**src/rtl/wordcount_cmd_ctrl.sv**
```systemverilog
// ---------------------------------------------------------------------------
// wordcount_cmd_ctrl
//
// Command sequencer for the wordcount kernel. It accepts one host command at
// a time and does one of three things:
//   SEARCH_ADD (1) - starts search_and_add_ctrl
//   COPY       (2) - starts simple_result_copy
//   CLEAR      (3) - zeroes accum_array on chip
// It also owns the single port of accum_array and steers that port to
// whichever user the current command needs.
//
// Optional feature (macro WORDCOUNT_CMD_TIMEOUT_EN):
//   - A watchdog ends a RUN that lasts TIMEOUT_CYCLES cycles with status 2.
//   - New kicks are held off until both engines report idle.
// Without the macro there is no watchdog, and RUN waits for the engine
// for as long as it takes.
//
// Ports
//   clk, reset              clock and asynchronous active-high reset
//   axonerve_ready          CAM initialisation complete
//   kick                    command start (accepted in IDLE only)
//   command                 1 SEARCH_ADD, 2 COPY, 3 CLEAR, anything else is illegal
//   num_of_words            word count (SEARCH_ADD/COPY) or entry count (CLEAR, 0 = all)
//   copy_offset             first accum_array entry read by COPY
//   global_memory_offset    host memory byte offset
//   busy                    high while not ready or while a command is in flight
//   done                    one-cycle pulse when a command completes
//   status                  sticky result: 0 OK, 1 illegal command, 2 timeout
//   sa_kick, sa_busy        search_and_add_ctrl start pulse / busy
//   sa_num_of_words, sa_memory_offset            latched engine parameters
//   rc_kick, rc_busy        simple_result_copy start pulse / busy
//   rc_offset, rc_words, rc_memory_offset        latched engine parameters
//   sa_accum_addr/din/we    array port requested by search_and_add_ctrl
//   rc_addr                 read address requested by simple_result_copy
//   accum_addr/din/we       array port driven into accum_array
// ---------------------------------------------------------------------------
module wordcount_cmd_ctrl #(
    parameter int ADDR_WIDTH     = 14,
    parameter int DATA_WIDTH     = 64,
    parameter int TIMEOUT_CYCLES = 1048576
) (
    input  logic                  clk,
    input  logic                  reset,
    input  logic                  axonerve_ready,
    input  logic                  kick,
    input  logic [31:0]           command,
    input  logic [31:0]           num_of_words,
    input  logic [31:0]           copy_offset,
    input  logic [63:0]           global_memory_offset,
    output logic                  busy,
    output logic                  done,
    output logic [1:0]            status,
    output logic                  sa_kick,
    input  logic                  sa_busy,
    output logic [31:0]           sa_num_of_words,
    output logic [63:0]           sa_memory_offset,
    output logic                  rc_kick,
    input  logic                  rc_busy,
    output logic [31:0]           rc_offset,
    output logic [31:0]           rc_words,
    output logic [63:0]           rc_memory_offset,
    input  logic [ADDR_WIDTH-1:0] sa_accum_addr,
    input  logic [DATA_WIDTH-1:0] sa_accum_din,
    input  logic                  sa_accum_we,
    input  logic [ADDR_WIDTH-1:0] rc_addr,
    output logic [ADDR_WIDTH-1:0] accum_addr,
    output logic [DATA_WIDTH-1:0] accum_din,
    output logic                  accum_we
);

    localparam logic [31:0] CMD_SEARCH_ADD = 32'd1;
    localparam logic [31:0] CMD_COPY       = 32'd2;
    localparam logic [31:0] CMD_CLEAR      = 32'd3;

    localparam logic [1:0] STATUS_OK      = 2'd0;
    localparam logic [1:0] STATUS_ILLEGAL = 2'd1;
    localparam logic [1:0] STATUS_TIMEOUT = 2'd2;

    // The clear counter is one bit wider than the address, so a full-depth
    // clear can count to 2**ADDR_WIDTH without wrapping.
    localparam logic [ADDR_WIDTH:0] DEPTH   = {1'b1, {ADDR_WIDTH{1'b0}}};
    localparam logic [ADDR_WIDTH:0] CNT_ONE = {{ADDR_WIDTH{1'b0}}, 1'b1};
    localparam logic [31:0]         DEPTH32 = 32'd1 << ADDR_WIDTH;

    typedef enum logic [2:0] {
        ST_INIT   = 3'd0,
        ST_IDLE   = 3'd1,
        ST_LAUNCH = 3'd2,
        ST_RUN    = 3'd3,
        ST_CLEAR  = 3'd4,
        ST_DONE   = 3'd5
    } state_t;

    // A CLEAR count of 0, or one larger than the array, means the whole array.
    function automatic logic [ADDR_WIDTH:0] clear_count(input logic [31:0] n);
        logic [ADDR_WIDTH:0] len;
        if ((n == 32'd0) || (n > DEPTH32)) begin
            len = DEPTH;
        end else begin
            len = n[ADDR_WIDTH:0];
        end
        return len;
    endfunction

    state_t              state_r, next_state_s;
    logic [31:0]         cmd_r;
    logic [ADDR_WIDTH:0] clr_cnt_r, clr_cnt_s;
    logic [ADDR_WIDTH:0] clr_len_r;
    logic                sa_kick_r, sa_kick_s;
    logic                rc_kick_r, rc_kick_s;
    logic                done_r, done_s;
    logic                busy_r, busy_s;
    logic [1:0]          status_r, status_s;
    logic [31:0]         sa_words_r;
    logic [63:0]         sa_moff_r;
    logic [31:0]         rc_off_r;
    logic [31:0]         rc_words_r;
    logic [63:0]         rc_moff_r;
    logic                latch_s;
    logic                engine_busy_s;
    logic                engines_idle_s;

`ifdef WORDCOUNT_CMD_TIMEOUT_EN
    localparam int TW = $clog2(TIMEOUT_CYCLES + 1);
    localparam logic [TW-1:0] RUN_LIMIT = TW'(TIMEOUT_CYCLES - 1);
    localparam logic [TW-1:0] RUN_ONE   = TW'(1);

    logic [TW-1:0] run_cnt_r, run_cnt_s;

    // A timed-out engine may still be running, so it must finish before the
    // next command can be accepted.
    assign engines_idle_s = ~sa_busy & ~rc_busy;
`else
    // Without the watchdog the limit parameter has no effect.
    logic [31:0] unused_timeout_s;
    assign unused_timeout_s = TIMEOUT_CYCLES;
    assign engines_idle_s   = 1'b1;
`endif

    assign engine_busy_s = (cmd_r == CMD_SEARCH_ADD) ? sa_busy : rc_busy;

    // Next-state and next-output decode for the command FSM.
    always_comb begin
        next_state_s = state_r;
        latch_s      = 1'b0;
        sa_kick_s    = 1'b0;
        rc_kick_s    = 1'b0;
        done_s       = 1'b0;
        status_s     = status_r;
        clr_cnt_s    = clr_cnt_r;
`ifdef WORDCOUNT_CMD_TIMEOUT_EN
        run_cnt_s    = {TW{1'b0}};
`endif
        case (state_r)
            ST_INIT: begin
                if (axonerve_ready) begin
                    next_state_s = ST_IDLE;
                end else begin
                    next_state_s = ST_INIT;
                end
            end
            ST_IDLE: begin
                if (!axonerve_ready) begin
                    next_state_s = ST_INIT;
                end else if (kick && engines_idle_s) begin
                    // The kick pulses are registered, so they are decided
                    // here and appear during the LAUNCH cycle.
                    latch_s      = 1'b1;
                    sa_kick_s    = (command == CMD_SEARCH_ADD);
                    rc_kick_s    = (command == CMD_COPY);
                    next_state_s = ST_LAUNCH;
                end else begin
                    next_state_s = ST_IDLE;
                end
            end
            ST_LAUNCH: begin
                case (cmd_r)
                    CMD_SEARCH_ADD, CMD_COPY: begin
                        next_state_s = ST_RUN;
                    end
                    CMD_CLEAR: begin
                        next_state_s = ST_CLEAR;
                        clr_cnt_s    = {(ADDR_WIDTH + 1){1'b0}};
                    end
                    default: begin
                        next_state_s = ST_DONE;
                        done_s       = 1'b1;
                        status_s     = STATUS_ILLEGAL;
                    end
                endcase
            end
            ST_RUN: begin
                // The engine raises busy the cycle after its kick, which is
                // the first RUN cycle, so busy is safe to sample here.
                if (!engine_busy_s) begin
                    next_state_s = ST_DONE;
                    done_s       = 1'b1;
                    status_s     = STATUS_OK;
                end
`ifdef WORDCOUNT_CMD_TIMEOUT_EN
                else if (run_cnt_r == RUN_LIMIT) begin
                    next_state_s = ST_DONE;
                    done_s       = 1'b1;
                    status_s     = STATUS_TIMEOUT;
                end else begin
                    run_cnt_s    = run_cnt_r + RUN_ONE;
                    next_state_s = ST_RUN;
                end
`else
                else begin
                    next_state_s = ST_RUN;
                end
`endif
            end
            ST_CLEAR: begin
                if (clr_cnt_r == (clr_len_r - CNT_ONE)) begin
                    next_state_s = ST_DONE;
                    done_s       = 1'b1;
                    status_s     = STATUS_OK;
                end else begin
                    clr_cnt_s    = clr_cnt_r + CNT_ONE;
                    next_state_s = ST_CLEAR;
                end
            end
            ST_DONE: begin
                next_state_s = ST_IDLE;
            end
            default: begin
                next_state_s = ST_INIT;
            end
        endcase
        // busy drops together with the done pulse.
        busy_s = ~((next_state_s == ST_IDLE) | (next_state_s == ST_DONE));
    end

    // FSM state, registered control outputs and latched command parameters.
    always_ff @(posedge clk or posedge reset) begin
        if (reset) begin
            state_r    <= ST_INIT;
            cmd_r      <= 32'd0;
            clr_cnt_r  <= {(ADDR_WIDTH + 1){1'b0}};
            clr_len_r  <= {(ADDR_WIDTH + 1){1'b0}};
            sa_kick_r  <= 1'b0;
            rc_kick_r  <= 1'b0;
            done_r     <= 1'b0;
            busy_r     <= 1'b1;
            status_r   <= STATUS_OK;
            sa_words_r <= 32'd0;
            sa_moff_r  <= 64'd0;
            rc_off_r   <= 32'd0;
            rc_words_r <= 32'd0;
            rc_moff_r  <= 64'd0;
        end else begin
            state_r   <= next_state_s;
            clr_cnt_r <= clr_cnt_s;
            sa_kick_r <= sa_kick_s;
            rc_kick_r <= rc_kick_s;
            done_r    <= done_s;
            busy_r    <= busy_s;
            status_r  <= status_s;
            if (latch_s) begin
                cmd_r     <= command;
                clr_len_r <= clear_count(num_of_words);
                // Each engine's parameters change only when that engine is
                // the one being started.
                if (command == CMD_SEARCH_ADD) begin
                    sa_words_r <= num_of_words;
                    sa_moff_r  <= global_memory_offset;
                end else if (command == CMD_COPY) begin
                    rc_off_r   <= copy_offset;
                    rc_words_r <= num_of_words;
                    rc_moff_r  <= global_memory_offset;
                end
            end
        end
    end

`ifdef WORDCOUNT_CMD_TIMEOUT_EN
    // Watchdog counter for the RUN state.
    always_ff @(posedge clk or posedge reset) begin
        if (reset) begin
            run_cnt_r <= {TW{1'b0}};
        end else begin
            run_cnt_r <= run_cnt_s;
        end
    end
`endif

    // accum_array port steering, selected by the latched command. This is a
    // combinational pass-through, so the engines' array timing is unchanged.
    // Search-and-add writes reach the array only while a SEARCH_ADD command
    // is latched.
    always_comb begin
        accum_addr = {ADDR_WIDTH{1'b0}};
        accum_din  = {DATA_WIDTH{1'b0}};
        accum_we   = 1'b0;
        case (cmd_r)
            CMD_SEARCH_ADD: begin
                accum_addr = sa_accum_addr;
                accum_din  = sa_accum_din;
                accum_we   = sa_accum_we;
            end
            CMD_COPY: begin
                accum_addr = rc_addr;
            end
            CMD_CLEAR: begin
                accum_addr = clr_cnt_r[ADDR_WIDTH-1:0];
                accum_we   = (state_r == ST_CLEAR);
            end
            default: begin
                accum_addr = {ADDR_WIDTH{1'b0}};
            end
        endcase
    end

    assign busy             = busy_r;
    assign done             = done_r;
    assign status           = status_r;
    assign sa_kick          = sa_kick_r;
    assign rc_kick          = rc_kick_r;
    assign sa_num_of_words  = sa_words_r;
    assign sa_memory_offset = sa_moff_r;
    assign rc_offset        = rc_off_r;
    assign rc_words         = rc_words_r;
    assign rc_memory_offset = rc_moff_r;

endmodule

```
**config.mk**
```make
export PLATFORM = asap7
export DESIGN_NAME = wordcount_cmd_ctrl
export DESIGN_NICKNAME = d
export VERILOG_FILES = /design/src/rtl/wordcount_cmd_ctrl.sv
export SDC_FILE = /design/constraint.sdc
export NUM_CORES = 1
export LEC_CHECK = 0
export BUFFER_PORTS_ARGS = -buffer_cell BUFx3_ASAP7_75t_R
export CAP_MARGIN = 20
export CORE_ASPECT_RATIO = 0.9
export CORE_UTILIZATION = 35
export CORNER = TC
export DETAILED_ROUTE_END_ITERATION = 6
export GPL_ROUTABILITY_DRIVEN = 1
export HOLD_SLACK_MARGIN = 15.0
export PLACE_DENSITY = 0.68
export SLEW_MARGIN = 20
export SYNTH_ARGS = -nofsm -noshare
export SYNTH_HDL_FRONTEND = slang
export SYNTH_SLANG_ARGS = --single-unit
```
**constraint.sdc**
```tcl
# times in ps, capacitances in fF
create_clock -name clk -period 2510 [get_ports clk]
set_input_delay 125.5 -clock clk [delete_from_list [all_inputs] [get_ports clk]]
set_output_delay 125.5 -clock clk [all_outputs]
set_load 2 [all_outputs]
```
# Yosys cells after proc, flatten, opt, wreduce, memory -nomap -nowiden
# Cells that the tools add are included.
word_totals:
  regBits: 295
  output_inout_bits: 309
  wordCells: 81
  inputBits: 259
classes:
  n_mux: 32
  reduce_logical: 11
  order_cmp: 1
  n_eq_ne: 18
  add_sub_neg: 2
  bitwise_logic: 3
ops:
  columns: ["cell", "n"]
  rows:
  - ["$eq A32 B2 Y1 const B", 3]
  - ["$eq A32 B1 Y1 const B", 2]
  - ["$mux W64", 1]
  - ["$mux W15", 3]
  - ["$pmux W14 S3", 1]
  - ["$gt A32 B15 Y1 const B", 1]
  - ["$logic_not A32 Y1", 1]
  - ["$pmux W15 S2", 1]
  - ["$pmux W3 S6", 1]
  - ["$add A15 B1 Y15 const B", 1]
  - ["$eq A15 B15 Y1", 1]
  - ["$mux W1", 15]
  - ["$sub A15 B1 Y15 const B", 1]
  - ["$mux W2", 5]
  - ["$ne A2 B2 Y1 const B", 5]
  - ["$eq A3 B3 Y1 const B", 3]
  - ["$eq A3 B1 Y1 const B", 2]
  - ["$eq A3 B2 Y1 const B", 2]
  - ["$pmux W2 S3", 1]
  - ["$pmux W3 S2", 1]
  - ["$reduce_and A3 Y1", 2]
  - ["$reduce_and A4 Y1", 1]
  - ["$logic_not A3 Y1", 1]
  - ["$mux W3", 1]
  - ["other kinds (10)", 11]

# Logic depth before layout (Yosys ltp)
# Gate-level depths: netlist of run 1.
logic_depth:
  depth_word: 7
  depth_mapped: 9
  depth_no_buf: 7

# Worst setup path after synthesis of run 1
# Ideal clock, no wire load.
synth_timing:
  path_kind: "input-to-reg"
  start: "in command[4]"
  end: "reg rc_off_r[23] (netlist: rc_offset[23])"
  setup_time_ps: 18.8
  required_ps: 2491.2
  path_slack_ps: 2072.6
  t_arrival_ps: 418.5
  stages: 9
  path_buffers: 3
  cell_sequence: "OR4x1 -> OR5x1 -> OR4x1 -> OR5x1 -> BUFx2 -> BUFx3 -> BUFx3 -> NAND2x1 -> OA21x2"
synth_via:
  elab_chain_cells: 3
  word_cells_on_any_way: 4
  classes_between: "eq/ne (2); bitwise (1); reduce/logical (1)"
synth_lines:
  columns: ["item", "line", "source"]
  rows:
  - ["start, declared", "46", "input logic [31:0] command,"]
  - ["$eq A32 B1 Y1", "266", "if (command == CMD_SEARCH_ADD) begin"]
  - ["$not A1 Y1 (no source line)", null, null]
  - ["$reduce_and A3 Y1 (no source line) *", null, null]
  - ["end signal, assigned", "270", "rc_off_r <= copy_offset;"]
  - ["end, declared", "116", "logic [31:0] rc_off_r;"]
# Every way passes the cells marked *; elsewhere a longest branch is shown, timed or not.
# A chain may end at the register's enable or synchronous reset.

# Worst setup path after layout of run 1
layout_timing:
  start: "reg cmd_r[20]"
  end: "out accum_addr[4]"
layout_via:
  elab_chain_cells: 2
  word_cells_on_any_way: 4
  classes_between: "eq/ne (3); mux (1)"
layout_lines:
  columns: ["item", "line", "source"]
  rows:
  - ["start, declared", "106", "logic [31:0] cmd_r;"]
  - ["start signal, assigned", "262", "cmd_r <= command;"]
  - ["$eq A32 B2 Y1 or $eq A32 B1 Y1 (tied branches)", "297", "case (cmd_r)"]
  - ["$pmux W14 S3 *", "297", null]
  - ["end, declared", "66", "output logic [ADDR_WIDTH-1:0] accum_addr,"]
# Marks and branches as above.

==> flow_metrics.py, run 1 <==
metrics = {
    "hold_path": {
        "hp-class": "register to register",
        "min_from": "status[0]",
    },
    "cells_and_area": {
        "final_common_cell": "BUFx3",
        "utilization_pct": 47.57,
        "multiInputGateArea_um2": 79.52,
        "layout-drive-gt1-share_pct": 43.44,
        "antennaDiodeCount": 0,
        "nets": 2521,
        "final-seq-area_um2": 111.5,
        "fillers": 2955,
        "syn2layout_area_growth_pct": 34.17,
        "fin_cells": 2485,
        "layout_common_cells": "570 x BUFx3, 294 x DFFASRHQNx1, 294 x TIEHIx1",
    },
    "clock_tree": {
        "cts_tree": "built",
        "clk_latency_ps": 87,
        "holdBufCountCts": 0,
        "cts_resized": 0,
        "cts_setup_buffers": 0,
        "clock_sinks": 294,
        "clockBufferDepth": 3,
        "clk_pin_slew_ps": 19,
        "cts_root_buffer": "BUFx8",
        "htree_levels": 1,
        "cts-buffers-inserted": 17,
    },
    "place": {
        "pre_cts_ws_ps": 1897,
        "place_hpwl_mm": 4.366,
        "numPortBuffers": 566,
        "routabilityCongestion": 0.6766,
        "dp.cells": 2451,
    },
    "logic_synthesis": {
        "seq_area_frac_synth_pct": 53.17,
        "syn_area_per_cell_um2": 0.1441,
        "yosys_warnings": 1,
        "syn_inst": 1455,
        "syn_area_um2": 209.6,
        "ys_types": 34,
        "ys_seq_elements": 294,
    },
    "grt": {
        "grt_usage_pct": 9.345,
        "grt_pass1_wl_mm": 8.465,
        "grt_remaining_overflow": 0,
        "grt_max_degree": 168,
        "grt_pass1_vias": 15060,
    },
    "sta": {
        "finalSetupViolations": 0,
        "fin_crit_ps": 586.2,
        "fin_ws_ps": 1924,
        "rsz0062_at_grt": "no",
        "clock_skew_ps": 8.744,
        "fin_crit_sh_pct": 23.35,
        "hold_viol": 0,
        "relSlewSlack_pct": 34.49,
        "timing.fmax_mhz": 1706,
        "maxSlewViolCount": 0,
        "worst_slew_pin_slew_ps": 209.6,
        "fin_tns_setup_ps": 0,
    },
    "status": {
        "status": "finished clean",
    },
    "detailed_routing": {
        "wl_m2_mm": 1.980,
        "route.m4.wl_um": 785,
        "ant_nets": 0,
        "first_iter_violations": 506,
        "wl_m3_mm": 2.465,
        "wl_mm": 5.654,
        "first_pass_iters": 4,
        "vias": 16350,
        "routedWlPerCell_um": 2.275,
        "vias_per_cell": 6.581,
        "drc": 0,
    },
    "floorplan": {
        "ios": 568,
        "die-area_um2": 700.9,
        "start_util_pct": 35.46,
        "core-area_um2": 591.1,
        "die_w_um": 27.80,
        "rows": 85,
        "die_h_um": 25.22,
    },
    "setup_path": {
        "worst_ep_required_time_ps": 2385,
        "cp_top_family": "simple AND/OR/NAND/NOR gates",
        "worstPathArrival_ps": 461,
        "slowest_stage": "BUFx3",
        "cp_max_fo": 84,
        "end_kind": "output pin",
        "cp-start-kind": "register",
        "r2r_start": "state_r[0]",
        "cp-startpoint": "cmd_r[20]",
        "path_cells": "AND4x1, AND5x1, AND5x1, BUFx3, AO222x2, BUFx3",
        "path_class": "register to output pin",
        "path_buf_inv": 2,
        "cpPeakStageDelay_ps": 79,
    },
    "power_and_ir_drop": {
        "p_total_uw": 288.2,
        "p_leak_nw": 286.3,
        "worst_ir_drop_vdd_uv": 523.8,
        "power_density_nw_per_um2": 1025,
    },
    "flow_run": {
        "cap_violations": 0,
    },
}
cells by family after synthesis:
logic type / after synthesis / share of synthesized area, %
flip-flops: 294 / 53.17
buffers and inverters: 359 / 8.854
XOR/XNOR: 18 / 1.377
other: 2 / 0.04173
AO/OA/AOI/OAI: 343 / 17.58
AND/OR/NAND/NOR: 439 / 18.97
cells in the mapped netlist, drive strengths merged:
cell | count | area, um^2
OR2 | 4 | 0.3499
OAI21 | 7 | 0.8165
XOR2 | 5 | 0.8019
NOR2 | 12 | 1.050
AO21 | 17 | 1.487
AOI21 | 5 | 0.5832
AO221 | 4 | 0.5832
INV | 274 | 11.98
AOI22 | 3 | 0.4374
OA21 | 264 | 26.94
OR5 | 10 | 1.166
NAND2 | 268 | 23.50
OR3 | 16 | 1.400
AO32 | 16 | 1.866
NOR3 | 2 | 0.3208
AND5 | 6 | 0.6998
TIEHI | 1 | 0.04374
AND2 | 68 | 5.949
OA211 | 6 | 0.6998
AND3 | 15 | 1.312
NAND3 | 2 | 0.3208
OAI22 | 5 | 0.7290
AND4 | 20 | 2.070
OR4 | 16 | 1.633
TIELO | 1 | 0.04374
XNOR2 | 13 | 2.085
AO222 | 14 | 2.449
AO22 | 2 | 0.2624
BUF | 85 | 6.576
DFFASRHQN | 294 | 111.4
layout make-up:
class | instances | area share (%)
multi-input cells | 800 | 28.28
inverters | 274 | 4.277
well taps | 213 | 2.209
clock inverters | 7 | 0.2281
repair buffers | 580 | 18.70
tie cells | 295 | 4.588
flip-flops and latches | 294 | 39.63
clock buffers | 22 | 2.089
per-stage QoR:
stage / cell area (um^2) / hold slack, ps
floorplan: 222.4 / 54.75
global placement: 272.8 / 56.75
detailed placement: 272.8 / 57.42
CTS: 279.3 / 54.00
global route: 281.2 / 48.57
finish: 281.2 / 55.91
routing by layer:
layer	global-route usage, %	share of wire [%]
M4	4.525	14
M5	3.776	7.5
M7	0	0
M3	16.81	44
M2	21.34	35
M6	0	0
state kept, by name, summed over array words and instances, names as in the netlist:
signal            flops
busy                  1
clr_cnt_r            15
clr_len_r            15
cmd_r                32
done                  1
rc_kick               1
rc_memory_offset     64
rc_offset            32
rc_words             32
sa_kick               1
sa_memory_offset     64
sa_num_of_words      32
state_r               3
status                1
where the power goes:
part | internal, mW | total (mW) | switching [mW] | leakage, nW
registers | 0.130 | 0.138 | 0.00790 | 58.3
clock network | 0.0506 | 0.0998 | 0.0492 | 9.87
logic | 0.0257 | 0.0502 | 0.0243 | 218
path summary, 6_finish.rpt:
kind	slack, ps	depth (start not counted)	endpoint
max in group asynchronous	2129	6	rc_offset[0]
max reg2reg	1927	9	rc_memory_offset[17]
min reg2reg	56	1	status[0]
min in group asynchronous	64	2	rc_memory_offset[61]
min	56	1	status[0]
max	1924	6	accum_addr[4]
Power figures use the tool's default switching activity.
==> inputs of run 2 (changes only) <==
--- a/config.mk
+++ b/config.mk
@@ -5,6 +5,7 @@
 export SDC_FILE = /design/constraint.sdc
 export NUM_CORES = 1
 export LEC_CHECK = 0
+export ABC_AREA = 1
 export BUFFER_PORTS_ARGS = -buffer_cell BUFx3_ASAP7_75t_R
 export CAP_MARGIN = 20
 export CORE_ASPECT_RATIO = 0.9
@@ -13,7 +14,7 @@
 export DETAILED_ROUTE_END_ITERATION = 6
 export GPL_ROUTABILITY_DRIVEN = 1
 export HOLD_SLACK_MARGIN = 15.0
-export PLACE_DENSITY = 0.68
+export PLACE_DENSITY = 0.7
 export SLEW_MARGIN = 20
 export SYNTH_ARGS = -nofsm -noshare
 export SYNTH_HDL_FRONTEND = slang
==> constraint.sdc (replaced) <==
# times in ps, capacitances in fF
create_clock -name clk -period 490 [get_ports clk]
set_input_delay 24.5 -clock clk [delete_from_list [all_inputs] [get_ports clk]]
set_output_delay 24.5 -clock clk [all_outputs]
set_load 2 [all_outputs]
==> run 2 against run 1 <==
Clock skew is 3.7 ps higher. Utilization up 6.7 points. Register-to-register slack got worse by 1900 ps. Critical path depth is 2 higher. Worst setup slack worse by 1900 ps. Synthesized cell count increased by 15%. Die area increased by 5.7%. First-iteration DRC count down 1.4%. Largest power group unchanged.
==> flow_metrics.py, run 2 <==
metrics = {
    "status": {
        "status": "finished clean",
    },
    "clock_tree": {
        "cts_setup_buffers": 0,
        "clk_latency_ps": 93,
        "clockBufferDepth": 3,
        "clock_sinks": 294,
        "holdBufCountCts": 546,
        "cts-buffers-inserted": 18,
        "cts_root_buffer": "BUFx8",
        "htree_levels": 1,
        "cts_tree": "built",
        "clk_pin_slew_ps": 18,
    },
    "setup_path": {
        "slowest_stage": "DFFASRHQNx1",
        "cp-start-kind": "register",
        "cp_max_fo": 94,
        "cpPeakStageDelay_ps": 69,
        "worstPathArrival_ps": 453,
        "worstRegToRegCells": 15,
        "worst_ep_required_time_ps": 466,
        "end_kind": "output pin",
        "path_cells": "AND4x1, AND5x1, NAND2x1, NOR2x1, BUFx6f, AND3x1, OR3x1, BUFx3",
        "r2r_start": "clr_len_r[2]",
        "ff2ff_setup_slack_ps": 35,
        "path_class": "register to output pin",
        "rr_endpoint": "busy",
    },
    "hold_path": {
        "holdPathStages": 7,
        "hp-class": "primary input to register",
        "holdPathEnd": "sa_memory_offset[36]",
        "min_from": "global_memory_offset[36]",
    },
    "power_and_ir_drop": {
        "clock_power_share_pct": 31.3,
        "p_int_mw": 1.087,
        "p_leak_nw": 309.8,
        "seqPwrFrac_pct": 35.1,
        "p_switching_uw": 610.1,
        "p_comb_share_pct": 33.7,
        "p_total_mw": 1.698,
        "sw_frac_of_total_pct": 35.94,
        "worst_ir_drop_vdd_uv": 2951,
        "power_density_nw_per_um2": 4962,
    },
    "grt": {
        "grt_usage_pct": 10.84,
        "grt_pass1_wl_mm": 10.49,
        "grt_pass1_vias": 19870,
        "grt_remaining_overflow": 0,
        "grt_max_degree": 97,
    },
    "floorplan": {
        "rows": 88,
        "start_util_pct": 35.32,
        "die-area_um2": 740.7,
        "core-area_um2": 630.0,
        "ios": 568,
        "die_h_um": 25.92,
        "die_w_um": 28.58,
    },
    "detailed_routing": {
        "vias": 21450,
        "wl_m3_mm": 3.456,
        "first_iter_violations": 499,
        "wl_mm": 7.206,
        "first_pass_iters": 4,
        "route.m4.wl_mm": 1.042,
        "drc": 0,
        "ant_nets": 0,
        "wl_m2_mm": 2.297,
        "routedWlPerCell_um": 2.137,
        "vias_per_cell": 6.360,
    },
    "cells_and_area": {
        "final-seq-area_um2": 111.5,
        "layout_common_cells": "658 x BUFx2, 584 x BUFx3, 360 x INVx1",
        "antennaDiodeCount": 0,
        "final_common_cell": "BUFx2",
        "syn2layout_area_growth_pct": 53.76,
        "fillers": 2869,
        "utilization_pct": 54.31,
        "nets": 3399,
        "layout-drive-gt1-share_pct": 43.99,
        "multiInputGateArea_um2": 88.11,
        "fin_cells": 3372,
        "final_area_um2": 342.1,
    },
    "logic_synthesis": {
        "ys_types": 35,
        "yosysTopAreaCellShare_pct": 50.09,
        "syn_area_um2": 222.5,
        "synth_simple_gate_area_share_pct": 24.59,
        "ys_top_cells_by_area": "DFFASRHQNx1 50%, AO21x1 10%, NOR2x1 8.1%, INVx1 7.1%, AND3x1 6.3%",
        "synth_comb_area_leader": "simple AND/OR/NAND/NOR gates",
        "seq_area_frac_synth_pct": 50.09,
        "async_reset_ff_share_pct": 100.0,
        "yosys-top-cells-count": "362 x INVx1, 294 x DFFASRHQNx1, 262 x AO21x1",
        "syn_inst": 1669,
        "ys_seq_elements": 294,
        "yosys_warnings": 1,
        "synth_most_common_cell": "INVx1",
        "synth_compound_area_share_pct": 14.14,
        "synthXorXnorAreaFrac_pct": 0.8715,
        "syn_area_per_cell_um2": 0.1333,
        "post_synth_fa_ha_maj_area_fraction_pct": 0,
        "synth_flop_cell": "DFFASRHQNx1",
        "synth_top_area_cell": "DFFASRHQNx1",
    },
    "place": {
        "placed_area_um2": 287.4,
        "numPortBuffers": 566,
        "place_hpwl_mm": 4.687,
        "routabilityCongestion": 0.5773,
        "pre_cts_ws_ps": 56.37,
        "dp.cells": 2688,
    },
    "sta": {
        "fin_tns_setup_ps": 0,
        "timing.fmax_mhz": 2095,
        "fin_crit_sh_pct": 97.40,
        "rsz0062_at_grt": "no",
        "clock_skew_ps": 12.43,
        "fin_crit_ps": 477.3,
        "holdWs_ps": 18.35,
        "maxSlewViolCount": 0,
        "hold_viol": 0,
        "fin_ws_ps": 12.73,
        "worst_slew_pin_slew_ps": 231.2,
        "finalSetupViolations": 0,
        "relSlewSlack_pct": 27.74,
    },
    "flow_run": {
        "cap_violations": 0,
    },
}
[run 2: worst max path at each step]
| stage | start | to | slack, ps | depth (start not counted) |
|---|---|---|---|---|
| after floorplan | clr_len_r[0] | clr_cnt_r[0] | 75 | 13 |
| after global placement | clr_len_r[2] | busy | 60 | 14 |
| after detailed placement | clr_len_r[2] | clr_cnt_r[2] | 56 | 12 |
| after CTS | clr_len_r[2] | busy | 36 | 15 |
| after global routing | cmd_r[10] | accum_addr[0] | 14 | 8 |
| final | cmd_r[22] | accum_addr[0] | 13 | 8 |
[run 2: final cells by class]
cell class              count  area share (%)
clock buffers              27           1.849
clock inverters             4          0.1960
inverters                 363           4.679
multi-input cells         922           25.75
flip-flops and latches    294           32.57
well taps                 221           1.884
tie cells                 295           3.771
repair buffers           1246           29.29
[run 2: critical path: cells and delay by family (launching register included)]
family,cells,cell delay (ps)
AND/OR/NAND/NOR,6,178
flip-flops,1,69
buffers and inverters,2,52
[run 2: per-layer routing]
| layer | track usage, % | up-vias | share of wire [%] |
|---|---|---|---|
| M2 | 23.38 | 11270 | 32 |
| M6 | 0 | 0 | 0.097 |
| M1 | - | 7841 | - |
| M3 | 21.68 | 1937 | 48 |
| M4 | 4.950 | 394 | 14 |
| M7 | 0 | - | 0 |
| M5 | 3.171 | 6 | 5.6 |
[run 2: cell families after synthesis]
family / Yosys count
and+or+nand+nor: 578
buffers and inverters: 451
AOI/OAI and AO/OA: 332
DFF: 294
xor gates and xnor gates: 12
other: 2
[run 2: power groups by stage]
stage | clock [mW] | sequential (mW) | combinational [mW]
5_1_grt | 0.554 | 0.599 | 0.601
2_1_floorplan | 0 | 0.596 | 0.355
6_report | 0.531 | 0.596 | 0.571
3_5_place_dp | 0 | 0.606 | 0.443
3_3_place_gp | 0 | 0.605 | 0.437
4_1_cts | 0.533 | 0.596 | 0.549
